### config.mk
export PLATFORM = asap7
export DESIGN_NAME = access_controller
export DESIGN_NICKNAME = d
export VERILOG_FILES = /design/src/rtl/access_controller.sv
export SDC_FILE = /design/constraint.sdc
export NUM_CORES = 1
export LEC_CHECK = 0
export ABC_AREA = 1
export BUFFER_PORTS_ARGS = -buffer_cell BUFx2_ASAP7_75t_R
export CAP_MARGIN = 20
export CORE_MARGIN = 2
export CORE_UTILIZATION = 40
export CORNER = BC
export CTS_CLUSTER_DIAMETER = 15
export DETAILED_ROUTE_END_ITERATION = 10
export PLACE_DENSITY = 0.65
export SLEW_MARGIN = 20
export SYNTH_ARGS = -nofsm -noshare
export SYNTH_HDL_FRONTEND = slang
export SYNTH_SLANG_ARGS = --single-unit
### constraint.sdc
# times in ps, capacitances in fF
create_clock -name clk -period 230 [get_ports clk]
set_input_delay 23 -clock clk [delete_from_list [all_inputs] [get_ports clk]]
set_output_delay 23 -clock clk [all_outputs]
set_load 0.5 [all_outputs]
### src/rtl/access_controller.sv
// Access controller: requests a code compare, then grants a timed unlock or applies a lockout/alarm.
// Optional build macro ALARM_CLEAR_EN adds the alarm_clr keyholder acknowledge input.
module access_controller #(
    parameter int MAX_FAILS      = 3,
    parameter int UNLOCK_CYCLES  = 50,
    parameter int LOCKOUT_CYCLES = 100,
    parameter int CNT_W          = 8
) (
    input  logic       clk,
    input  logic       rst,
    input  logic       code_valid,
    input  logic       match,
`ifdef ALARM_CLEAR_EN
    input  logic       alarm_clr,
`endif
    output logic       cmp_en,
    output logic       busy,
    output logic       unlock,
    output logic       lockout,
    output logic       alarm,
    output logic [2:0] fail_count
);

    typedef enum logic [2:0] {
        IDLE, LOAD, CHECK, GRANT, DENY, LOCKOUT, ALARM
    } state_t;

    state_t             state_q, state_d;
    logic [CNT_W-1:0]   timer_q, timer_d;
    logic [2:0]         fail_q, fail_d;

    always_ff @(posedge clk) begin
        if (!rst) begin
            state_q <= IDLE;
            timer_q <= '0;
            fail_q  <= '0;
        end else begin
            state_q <= state_d;
            timer_q <= timer_d;
            fail_q  <= fail_d;
        end
    end

    always_comb begin
        state_d = state_q;
        timer_d = timer_q;
        fail_d  = fail_q;
        unique case (state_q)
            IDLE:  if (code_valid) state_d = LOAD;
            LOAD:  state_d = CHECK;
            CHECK: begin
                if (match) begin
                    state_d = GRANT;
                    timer_d = CNT_W'(UNLOCK_CYCLES - 1);
                    fail_d  = '0;
                end else begin
                    state_d = DENY;
                end
            end
            GRANT, LOCKOUT: begin
                if (timer_q == '0) state_d = IDLE;
                else               timer_d = timer_q - 1'b1;
            end
            DENY: begin
                // Saturating increment; reaching the limit is terminal.
                if (fail_q >= 3'(MAX_FAILS - 1)) begin
                    fail_d  = 3'(MAX_FAILS);
                    state_d = ALARM;
                end else begin
                    fail_d  = fail_q + 3'd1;
                    state_d = LOCKOUT;
                    timer_d = CNT_W'(LOCKOUT_CYCLES - 1);
                end
            end
            ALARM: begin
`ifdef ALARM_CLEAR_EN
                if (alarm_clr) begin
                    state_d = IDLE;
                    fail_d  = '0;
                end
`endif
            end
            default: state_d = IDLE;
        endcase
    end

    assign cmp_en     = (state_q == LOAD);
    assign busy       = (state_q != IDLE);
    assign unlock     = (state_q == GRANT);
    assign lockout    = (state_q == LOCKOUT) || (state_q == ALARM);
    assign alarm      = (state_q == ALARM);
    assign fail_count = fail_q;

endmodule

==> results of run 1 <==
kinds of logic after synthesis:
group                  count (synthesis)  synth area share
XOR/XNOR                               2           0.02234
AO/OA/AOI/OAI                         32            0.2487
buffers and inverters                 27            0.1025
other                                  1          0.003046
AND/OR/NAND/NOR                       53            0.3594
flip-flops                            13            0.2640
stage by stage:
stage	power (mW)	hold WS [ps]
floorplan	0.3000	23.00
global placement	0.3174	40.72
detailed placement	0.3179	40.71
CTS	0.3692	4.863
global route	0.3805	4.870
finish	0.3671	5.582
metal layers:
| metal | track usage | routed length (um) |
|---|---|---|
| M3 | 0.06056 | 119 |
| M2 | 0.06542 | 98 |
| M6 | 0 | 0 |
| M5 | 0.01284 | 8 |
| M4 | 0.01547 | 18 |
| M7 | 0 | 0 |
cell type report:
cell class,count,area (sq um),area share
clock buffer,4,0.2916,0.01779
inverter,25,1.254,0.07651
multi-input combinational,87,9.054,0.5525
sequential,13,3.791,0.2313
tap,42,1.225,0.07473
tie,1,0.04374,0.002669
timing repair buffer,10,0.7290,0.04448
worst max-delay path by stage:
stage,depth (start not counted),from,end
2_1_floorplan,8,state_q[2]$_SDFFE_PN0P_,timer_q[6]$_SDFFE_PN0P_
3_3_place_gp,8,state_q[2]$_SDFFE_PN0P_,timer_q[0]$_SDFFE_PN0P_
3_5_place_dp,8,state_q[2]$_SDFFE_PN0P_,timer_q[0]$_SDFFE_PN0P_
4_1_cts,8,state_q[2]$_SDFFE_PN0P_,timer_q[0]$_SDFFE_PN0P_
5_1_grt,8,state_q[2]$_SDFFE_PN0P_,timer_q[4]$_SDFFE_PN0P_
6_report,8,state_q[2]$_SDFFE_PN0P_,timer_q[0]$_SDFFE_PN0P_
flip-flops by register name (all words and copies together) (netlist names):
register,cells
state_q,3
timer_q,8
fail_count,2
report_power, final:
part | switching [mW] | internal [mW]
clock network | 0.0293 | 0.0232
registers | 0.0215 | 0.106
logic | 0.120 | 0.0676
cell usage in the layout, fill, tap and decap left out, types with 2 or more instances in the layout:
cell type,instances
NAND3x1,2
AO21x1,5
AND3x1,4
AND2x2,4
OR4x1,2
NAND2x2,4
NAND2x1,21
INVx1,20
NOR2x2,2
AOI21x1,12
BUFx2,14
DFFHQNx1,13
OAI21x1,12
OA211x2,2
INVx2,2
NOR2x1,13
==> metrics.md, run 1 <==
| Metric | Value |
|---|---|
| Status | completed |
| # clock sinks | 13 |
| NumNets Final | 145 |
| Leak pwr | 10.21 nW |
| # port buffers | 10 |
| Synth warn | 1 |
| Reg-to-reg slack, setup | 22 ps |
| Mapped cell area | 14.36 sq um |
| Hold_buf cts | 0 |
| Cell variety after synth | 25 |
| CP top delay family | simple AND/OR/NAND/NOR gates |
| Design area | 16.39 sq um |
| Antenna diodes | 0 |
| Slew margin rel. | 0.7909 |
| Peak per-stage delay on the critical path | about 63 ps |
| Die Wd | ~10 um |
| Wirelength, routed | approximately 250 um |
| DIE HEIGHT | 9.991 um |
| DP HPWL | a little under 200 um |
| Die Footprint | 99.82 sq um |
| PD cells | 22400 mW/mm^2 |
| Cell Rows | 21 |
| CP Capture Type | flip-flop |
| Worst-skew pair later-pin latency | 31 ps |
| Seq/Total Area, Yosys | 0.2640 |
| Number of buffers created by CTS | 3 |
| Hold path startpoint | rst |
| Fmax | 4803 MHz |
| Ys async rst share | 0 |
| Cell count after synthesis | 128 |
| Critical path class | reg -> reg |
| Fraction of layout cells with a size suffix above 1 | 0.2429 |
| Worst-path maximum fanout | 7 |
| Mean routed wirelength per cell | 1.346 um |
| Cells along the critical path | INVx5, NAND2x2, AOI21x1, INVx4, NOR2x2, NOR2x2, NAND2x1, AOI21x1 |
| Slowest CP cell | DFFHQNx1 |
| Critical Path RT | 251 ps |
| Sink of the worst hold path | fail_count[0]$_SDFFE_PN0P_ |
| Area Overhead vs Synth | 14.11% |
| Setup WS post-layout | 21.80 ps |
| Vias per cell | between 5 and 6 |
| I/O pin cnt | 12 |
| RR Endpoint | timer_q[0]$_SDFFE_PN0P_ |
| Vias | 1008 |
| First-pass GRT wire length | 414 um |
| Clk slew on worst S/H paths | 19 ps |
| CTS root buffer | BUFx2 |
| Fin. Hold Viols | 0 |
| Syn nets | around 130 |
| Post-CTS setup buffer count | 0 |
| CTS tree | done |
| GRT overflow | 0 |
| Worst-Margin Slew | roughly 67 ps |
| Layout Utilization | 0.4910 |
| Antenna viol nets, final | 0 |
| Critical path buffers and inverters | 2 |
| Largest net degree at the start of global routing | 11 |
| Tmin final | 208.2 ps |
| Tightest Hold Check Type | in -> reg |
| DRC Markers | 0 |
| Post-synth top cells | 21 x NAND2x1, 20 x INVx1, 13 x DFFHQNx1, 13 x NOR2x1 |
| Initial DRC Count | 0 |
| Synth area leader | DFFHQNx1 |
| Setup TNS | 0 ps |
| Effective utilization at floorplan | 0.4303 |
| Max Root-Sink Buffers | 2 |
| Post-CTS sizing | 0 |
| R2R depth | 8 |
| Top cells by area, synth | DFFHQNx1 26%, NAND2x1 13%, AOI21x1 9.7%, OAI21x1 9.7%, NOR2x1 7.9% |
| Cell with the most instances after synthesis | NAND2x1 |
| Post-route insts no fill | 182 |
| Max Cap Viol | 0 |
| GRT Resource Usage Total | 0.03165 |
| Fin crit share | 0.9052 |
| Fill count | 189 |
| Mapped Avg Cell Area | 0.1122 sq um |
| Placed instance area | 16.10 sq um |
| Synth top area share | 0.2640 |
| DR pass1 iterations | 1 |
| Startpoint Class | flip-flop |
| Placer congestion estimate | slightly below 0.5 |
| Dpl cells | roughly 180 |
| WP data arrival | 229 ps |
| Htree depth | 1 |
| Core region area | 33.37 sq um |
| Reg2reg start | state_q[2]$_SDFFE_PN0P_ |
| Number of setup violations in the final report | 0 |
| Peak VDD IR | 0.007890 V |
| Skew final | 2.104 ps |
| Vias in the first global route | 929 |
| RSZ-0062 raised after global routing | false |
| Final slew viol count | 0 |
| Hold path depth | 2 |
| Setup WS pre-CTS | 25.45 ps |
| Synth Register Bits | 13 |
| Primary FF master, synth | DFFHQNx1 |
Note: power is estimated with default switching activity, not from simulation.
==> inputs of run 2 (changes only) <==
--- a/config.mk
+++ b/config.mk
@@ -14,6 +14,7 @@
 export CTS_CLUSTER_DIAMETER = 15
 export DETAILED_ROUTE_END_ITERATION = 10
 export PLACE_DENSITY = 0.65
+export RECOVER_POWER = 25
 export SLEW_MARGIN = 20
 export SYNTH_ARGS = -nofsm -noshare
 export SYNTH_HDL_FRONTEND = slang
==> constraint.sdc (replaced) <==
# times in ps, capacitances in fF
create_clock -name clk -period 230 [get_ports clk]
set_input_delay 46 -clock clk [delete_from_list [all_inputs] [get_ports clk]]
set_output_delay 46 -clock clk [all_outputs]
set_load 0.5 [all_outputs]
==> run 2 against run 1 <==
Sequential power barely moved; largest power group unchanged; critical path type is now reg -> out; via count did not move; largest cell class unchanged; maximum frequency fell by 3.8%.
==> metrics.md, run 2 (synthesized netlist as in run 1, its figures left out) <==
| Metric | Value |
|---|---|
| RSZ-0062 raised after global routing | false |
| Vias | 1008 (unchanged) |
| Skew final | 2.104 ps (unchanged) |
| Area Overhead vs Synth | 14.01% (about the same) |
| Max FFs per register | 8 (unchanged) |
| Post-CTS setup buffer count | 0 (unchanged) |
| Slew margin rel. | 0.7909 (unchanged) |
| Mean routed wirelength per cell | 1.346 um (unchanged) |
| Wirelength, routed | 245 um (unchanged) |
| Max Root-Sink Buffers | 2 (unchanged) |
| DP HPWL | 198.5 um (unchanged) |
| Core region area | 33.37 sq um (unchanged) |
| Die Wd | 9.991 um (unchanged) |
| # clock sinks | 13 (unchanged) |
| Reg-to-reg slack, setup | 22 ps (about the same) |
| DRC Markers | 0 (unchanged) |
| Number of buffers created by CTS | 3 (unchanged) |
| Setup WS post-layout | 13.54 ps (-8.269 ps) |
| Tmin final | 216.5 ps (+8.269 ps) |
| Tightest Hold Check Type | in -> reg |
| Max Cap Viol | 0 (unchanged) |
| Net Sw Power | 0.1706 mW (about the same) |
| Worst-path maximum fanout | 6 (-1) |
| PD cells | 22420 mW/mm^2 (about the same) |
| Antenna viol nets, final | 0 (unchanged) |
| Setup TNS | 0 ps (unchanged) |
| Pint | 0.1964 mW (about the same) |
| Reg2reg start | state_q[2]$_SDFFE_PN0P_ |
| Largest net degree at the start of global routing | 11 (unchanged) |
| Status | completed |
| Crit path to | lockout |
| Post-route insts no fill | 182 (unchanged) |
| Setup WS pre-CTS | 25.45 ps (unchanged) |
| DIE HEIGHT | 9.991 um (unchanged) |
| Peak VDD IR | 0.007890 V (about the same) |
| Top reg by flops | timer_q |
| # port buffers | 10 (unchanged) |
| Vias in the first global route | 929 (unchanged) |
| Commonest non-fill, non-tap cells in the layout | 21 x INVx1, 21 x NAND2x1, 14 x BUFx2, 13 x NOR2x1, 13 x DFFHQNx1 |
| Fin crit share | 0.9412 (+0.03595) |
| Hold_buf cts | 0 (unchanged) |
| Flop pwr share | 0.346 (about the same) |
| RR Endpoint | timer_q[0]$_SDFFE_PN0P_ |
| Clk slew on worst S/H paths | 19 ps (about the same) |
| Vias per cell | 5.538 (unchanged) |
| Net Sw Frac | 0.4648 (about the same) |
| Cell Rows | 21 (unchanged) |
| Placer congestion estimate | 0.4947 (unchanged) |
| Dpl cells | 178 (unchanged) |
| Gate power share | 0.510 (about the same) |
| Fraction of layout cells with a size suffix above 1 | 0.2357 (-0.007143) |
| WP data arrival | 170 ps (-58 ps) |
| Post-CTS sizing | 0 (unchanged) |
| Critical path class | reg -> out |
| CP startpoint | state_q[2]$_SDFFE_PN0P_ |
| Htree depth | 1 (unchanged) |
| Fin. Hold Viols | 0 (unchanged) |
| I/O pin cnt | 12 (unchanged) |
| Antenna diodes | 0 (unchanged) |
| Startpoint Class | flip-flop |
| GRT Resource Usage Total | 0.03165 (unchanged) |
| Die Footprint | 99.82 sq um (unchanged) |
| CTS tree | done |
| Leak pwr | 10.19 nW (-0.19%) |
| DR pass1 iterations | 1 (unchanged) |
| CP Capture Type | output port |
| CTS root buffer | BUFx2 |
| Final slew viol count | 0 (unchanged) |
| NumNets Final | 145 (unchanged) |
| Fmax | 4620 MHz (-3.8%) |
| Worst-Margin Slew | 66.92 ps (unchanged) |
| Number of setup violations in the final report | 0 (unchanged) |
| R2R depth | 8 (unchanged) |
| Critical Path RT | 184 ps (-67 ps) |
| GRT overflow | 0 (unchanged) |
| Worst-skew pair later-pin latency | 31 ps (about the same) |
| Initial DRC Count | 0 (unchanged) |
| First-pass GRT wire length | 414 um (unchanged) |
| Effective utilization at floorplan | 0.4303 (unchanged) |
| Clock share of power | 0.143 (about the same) |
run 2: cell types whose count changed in the layout (fill, tap and decap cells not counted):
cell	previous run	this run
INVx2	2	1
INVx1	20	21
run 2: final cells by class:
class,instances,area [sq um]
fillers,190,17.00
multi-input cells,87,9.054
flip-flops and latches,13,3.791
inverters,25,1.239
well taps,42,1.225
repair buffers,10,0.7290
clock buffers,4,0.2916
tie cells,1,0.04374
run 2: layer usage:
layer / vias to the layer above / global-route usage / wire length [um]
M4: 10 / 0.01547 / 18
M6: 0 / 0 / 0
M2: 546 / 0.06542 / 98
M5: 0 / 0.01284 / 8
M3: 29 / 0.06056 / 119
M7: - / 0 / 0
M1: 423 / - / -
run 2: worst min path at each step:
stage	start	to	slack, ps	cells after the start
final	rst	fail_count[0]$_SDFFE_PN0P_	29	2
after global routing	rst	fail_count[0]$_SDFFE_PN0P_	28	2
after CTS	rst	fail_count[0]$_SDFFE_PN0P_	28	2
after detailed placement	fail_count[1]$_SDFFE_PN0P_	fail_count[0]$_SDFFE_PN0P_	48	2
after global placement	fail_count[1]$_SDFFE_PN0P_	fail_count[0]$_SDFFE_PN0P_	47	2
after floorplan	rst	fail_count[0]$_SDFFE_PN0P_	46	1
run 2: power groups by stage:
| stage | combinational, mW | clock [mW] | sequential [mW] |
|---|---|---|---|
| final | 0.187 | 0.0525 | 0.127 |
| after global routing | 0.196 | 0.0559 | 0.128 |
| after CTS | 0.189 | 0.0536 | 0.127 |
| after detailed placement | 0.187 | 0 | 0.130 |
| after global placement | 0.187 | 0 | 0.130 |
| after floorplan | 0.175 | 0 | 0.125 |
run 2: critical path, stage by stage (launching register included):
cell and delay [ps]:
DFFHQNx1 61, INVx5 16, AND3x1 25, INVx1 13, OAI21x1 7, BUFx2 15
run 2: per-stage QoR:
stage / instance area, sq um / hold WS, ps / total power, mW / util
after floorplan: 14.36 / 46.00 / 0.3000 / -
after global placement: 16.10 / 47.21 / 0.3174 / 0.4823
after detailed placement: 16.10 / 48.35 / 0.3179 / 0.4823
after CTS: 16.39 / 27.86 / 0.3692 / 0.4910
after global routing: 16.37 / 27.87 / 0.3805 / 0.4906
final: 16.37 / 28.58 / 0.3671 / 0.4906
==> inputs of run 3 (changes only) <==
--- a/config.mk
+++ b/config.mk
@@ -6,7 +6,7 @@
 export NUM_CORES = 1
 export LEC_CHECK = 0
 export ABC_AREA = 1
-export BUFFER_PORTS_ARGS = -buffer_cell BUFx2_ASAP7_75t_R
+export BUFFER_PORTS_ARGS = -buffer_cell BUFx3_ASAP7_75t_R
 export CAP_MARGIN = 20
 export CORE_MARGIN = 2
 export CORE_UTILIZATION = 40
==> run 3 against run 2 <==
Setup slack gained 0.72 ps; cell count is the same; largest power group unchanged; hold slack lost 2.0 ps; critical path type unchanged; critical endpoint unchanged.
==> metrics.md, run 3 (synthesized netlist as in run 1, its figures left out) <==
| Metric | Value |
|---|---|
| Clk slew on worst S/H paths | 19 ps (about the same) |
| Setup TNS | 0 ps (unchanged) |
| Post-CTS setup buffer count | 0 (unchanged) |
| Vias in the first global route | 999 (+7.5%) |
| Largest net degree at the start of global routing | 11 (unchanged) |
| Final slew viol count | 0 (unchanged) |
| Critical Path RT | 184 ps (about the same) |
| Fraction of layout cells with a size suffix above 1 | 0.2357 (unchanged) |
| Number of buffers created by CTS | 3 (unchanged) |
| Fill count | 220 (+16%) |
| Clock share of power | 0.141 (-0.002) |
| Wirelength, routed | 241 um (-1.6%) |
| Placer congestion estimate | 0.4903 (-0.89%) |
| GRT Resource Usage Total | 0.03326 (+0.001609) |
| Max FFs per register | 8 (unchanged) |
| DR pass1 iterations | 2 (+1) |
| Flop pwr share | 0.345 (about the same) |
| Gate power share | 0.514 (+0.004) |
| First-pass GRT wire length | 442 um (+6.8%) |
| CP Capture Type | output port |
| PD cells | 22330 mW/mm^2 (-0.39%) |
| # clock sinks | 13 (unchanged) |
| CTS tree | done |
| NumNets Final | 145 (unchanged) |
| Area Overhead vs Synth | 14.93% |
| Effective utilization at floorplan | 0.4303 (unchanged) |
| Cell Rows | 21 (unchanged) |
| Startpoint Class | flip-flop |
| Mean routed wirelength per cell | 1.324 um (-1.6%) |
| Max Cap Viol | 0 (unchanged) |
| WP data arrival | 170 ps (about the same) |
| RSZ-0062 raised after global routing | false |
| Pint | 0.1990 mW (+1.3%) |
| Max Root-Sink Buffers | 2 (unchanged) |
| Net Sw Frac | 0.4600 (-0.004844) |
| Tightest Hold Check Type | in -> reg |
| Commonest non-fill, non-tap cells in the layout | 21 x INVx1, 21 x NAND2x1, 13 x NOR2x1, 13 x DFFHQNx1 |
| Number of setup violations in the final report | 0 (unchanged) |
| Status | completed |
| Leak pwr | 10.43 nW (+2.4%) |
| Worst-path maximum fanout | 6 (unchanged) |
| Worst-skew pair later-pin latency | 31 ps (about the same) |
| Antenna viol nets, final | 0 (unchanged) |
| Worst-Margin Slew | 64.92 ps (-2.004 ps) |
| # port buffers | 10 (unchanged) |
| Initial DRC Count | 8 (+8) |
| Vias | 960 (-4.8%) |
| Post-CTS sizing | 0 (unchanged) |
| Top reg by flops | timer_q |
| Fin. Hold Viols | 0 (unchanged) |
| Die Footprint | 99.82 sq um (unchanged) |
| Slew margin rel. | 0.7971 (+0.006263) |
| Die Wd | 9.991 um (unchanged) |
| Critical path class | reg -> out |
| Tmin final | 215.7 ps (-0.7167 ps) |
| Antenna diodes | 0 (unchanged) |
| Peak VDD IR | 0.007971 V (+1.0%) |
| Placed instance area | 16.24 sq um (+0.91%) |
| GRT overflow | 0 (unchanged) |
| DP HPWL | 204.1 um (+2.8%) |
| DRC Markers | 0 (unchanged) |
| Fmax | 4635 MHz (+0.33%) |
| Skew final | 1.875 ps (-0.2286 ps) |
| DIE HEIGHT | 9.991 um (unchanged) |
| Core region area | 33.37 sq um (unchanged) |
| Net Sw Power | 0.1695 mW (-0.64%) |
| Hold_buf cts | 0 (unchanged) |
| I/O pin cnt | 12 (unchanged) |
| CTS root buffer | BUFx2 |
| Fin crit share | 0.9380 (-0.003116) |
| Htree depth | 1 (unchanged) |
| Design area | 16.50 sq um (+0.80%) |
| Vias per cell | 5.275 (-4.8%) |
[run 3: final timing paths]
kind | start | endpoint | slack [ps] | depth (start not counted)
worst max-delay path | state_q[2]$_SDFFE_PN0P_ | lockout | 14 | 5
worst min-delay path | rst | fail_count[0]$_SDFFE_PN0P_ | 27 | 2
worst min register to register | fail_count[1]$_SDFFE_PN0P_ | fail_count[0]$_SDFFE_PN0P_ | 46 | 2
worst max register to register | state_q[2]$_SDFFE_PN0P_ | timer_q[4]$_SDFFE_PN0P_ | 25 | 8
[run 3: metal layers]
layer | wire length [um] | GRT usage | vias to the layer above
M6 | 0 | 0 | 0
M3 | 122 | 0.06702 | 24
M7 | 0 | 0 | -
M4 | 18 | 0.01507 | 8
M5 | 4 | 0.008282 | 0
M1 | - | - | 423
M2 | 96 | 0.07032 | 505
[run 3: final cells by class]
cell class | instances | area [sq um] | area share
clock buffers | 4 | 0.2916 | 0.01767
inverters | 25 | 1.239 | 0.07509
multi-input cells | 87 | 9.054 | 0.5486
flip-flops and latches | 13 | 3.791 | 0.2297
well taps | 42 | 1.225 | 0.07420
tie cells | 1 | 0.04374 | 0.002650
repair buffers | 10 | 0.8602 | 0.05212
[run 3: power by group through the flow]
| stage | clock network [mW] | logic (mW) | registers, mW |
|---|---|---|---|
| after floorplan | 0 | 0.175 | 0.125 |
| after global placement | 0 | 0.190 | 0.130 |
| after detailed placement | 0 | 0.191 | 0.131 |
| after CTS | 0.0525 | 0.192 | 0.127 |
| after global routing | 0.0546 | 0.201 | 0.128 |
| final | 0.0520 | 0.190 | 0.127 |
[run 3: stage by stage]
step                power, mW  setup WS [ps]  cells    util  hold WS [ps]
finish                 0.3686          14.25    182  0.4945         26.62
detailed placement     0.3212          26.72    178  0.4867         47.72
global placement       0.3207          28.81    178  0.4867         47.33
CTS                    0.3714          13.71    182  0.4954         26.25
global route           0.3836          8.250    182  0.4945         26.11
floorplan              0.3000          40.01    128       -         46.00
[run 3: critical path, cell delays in order (launching register included)]
cell	delay, ps
DFFHQNx1	61
INVx5	16
AND3x1	25
INVx1	13
OAI21x1	7
BUFx3	15
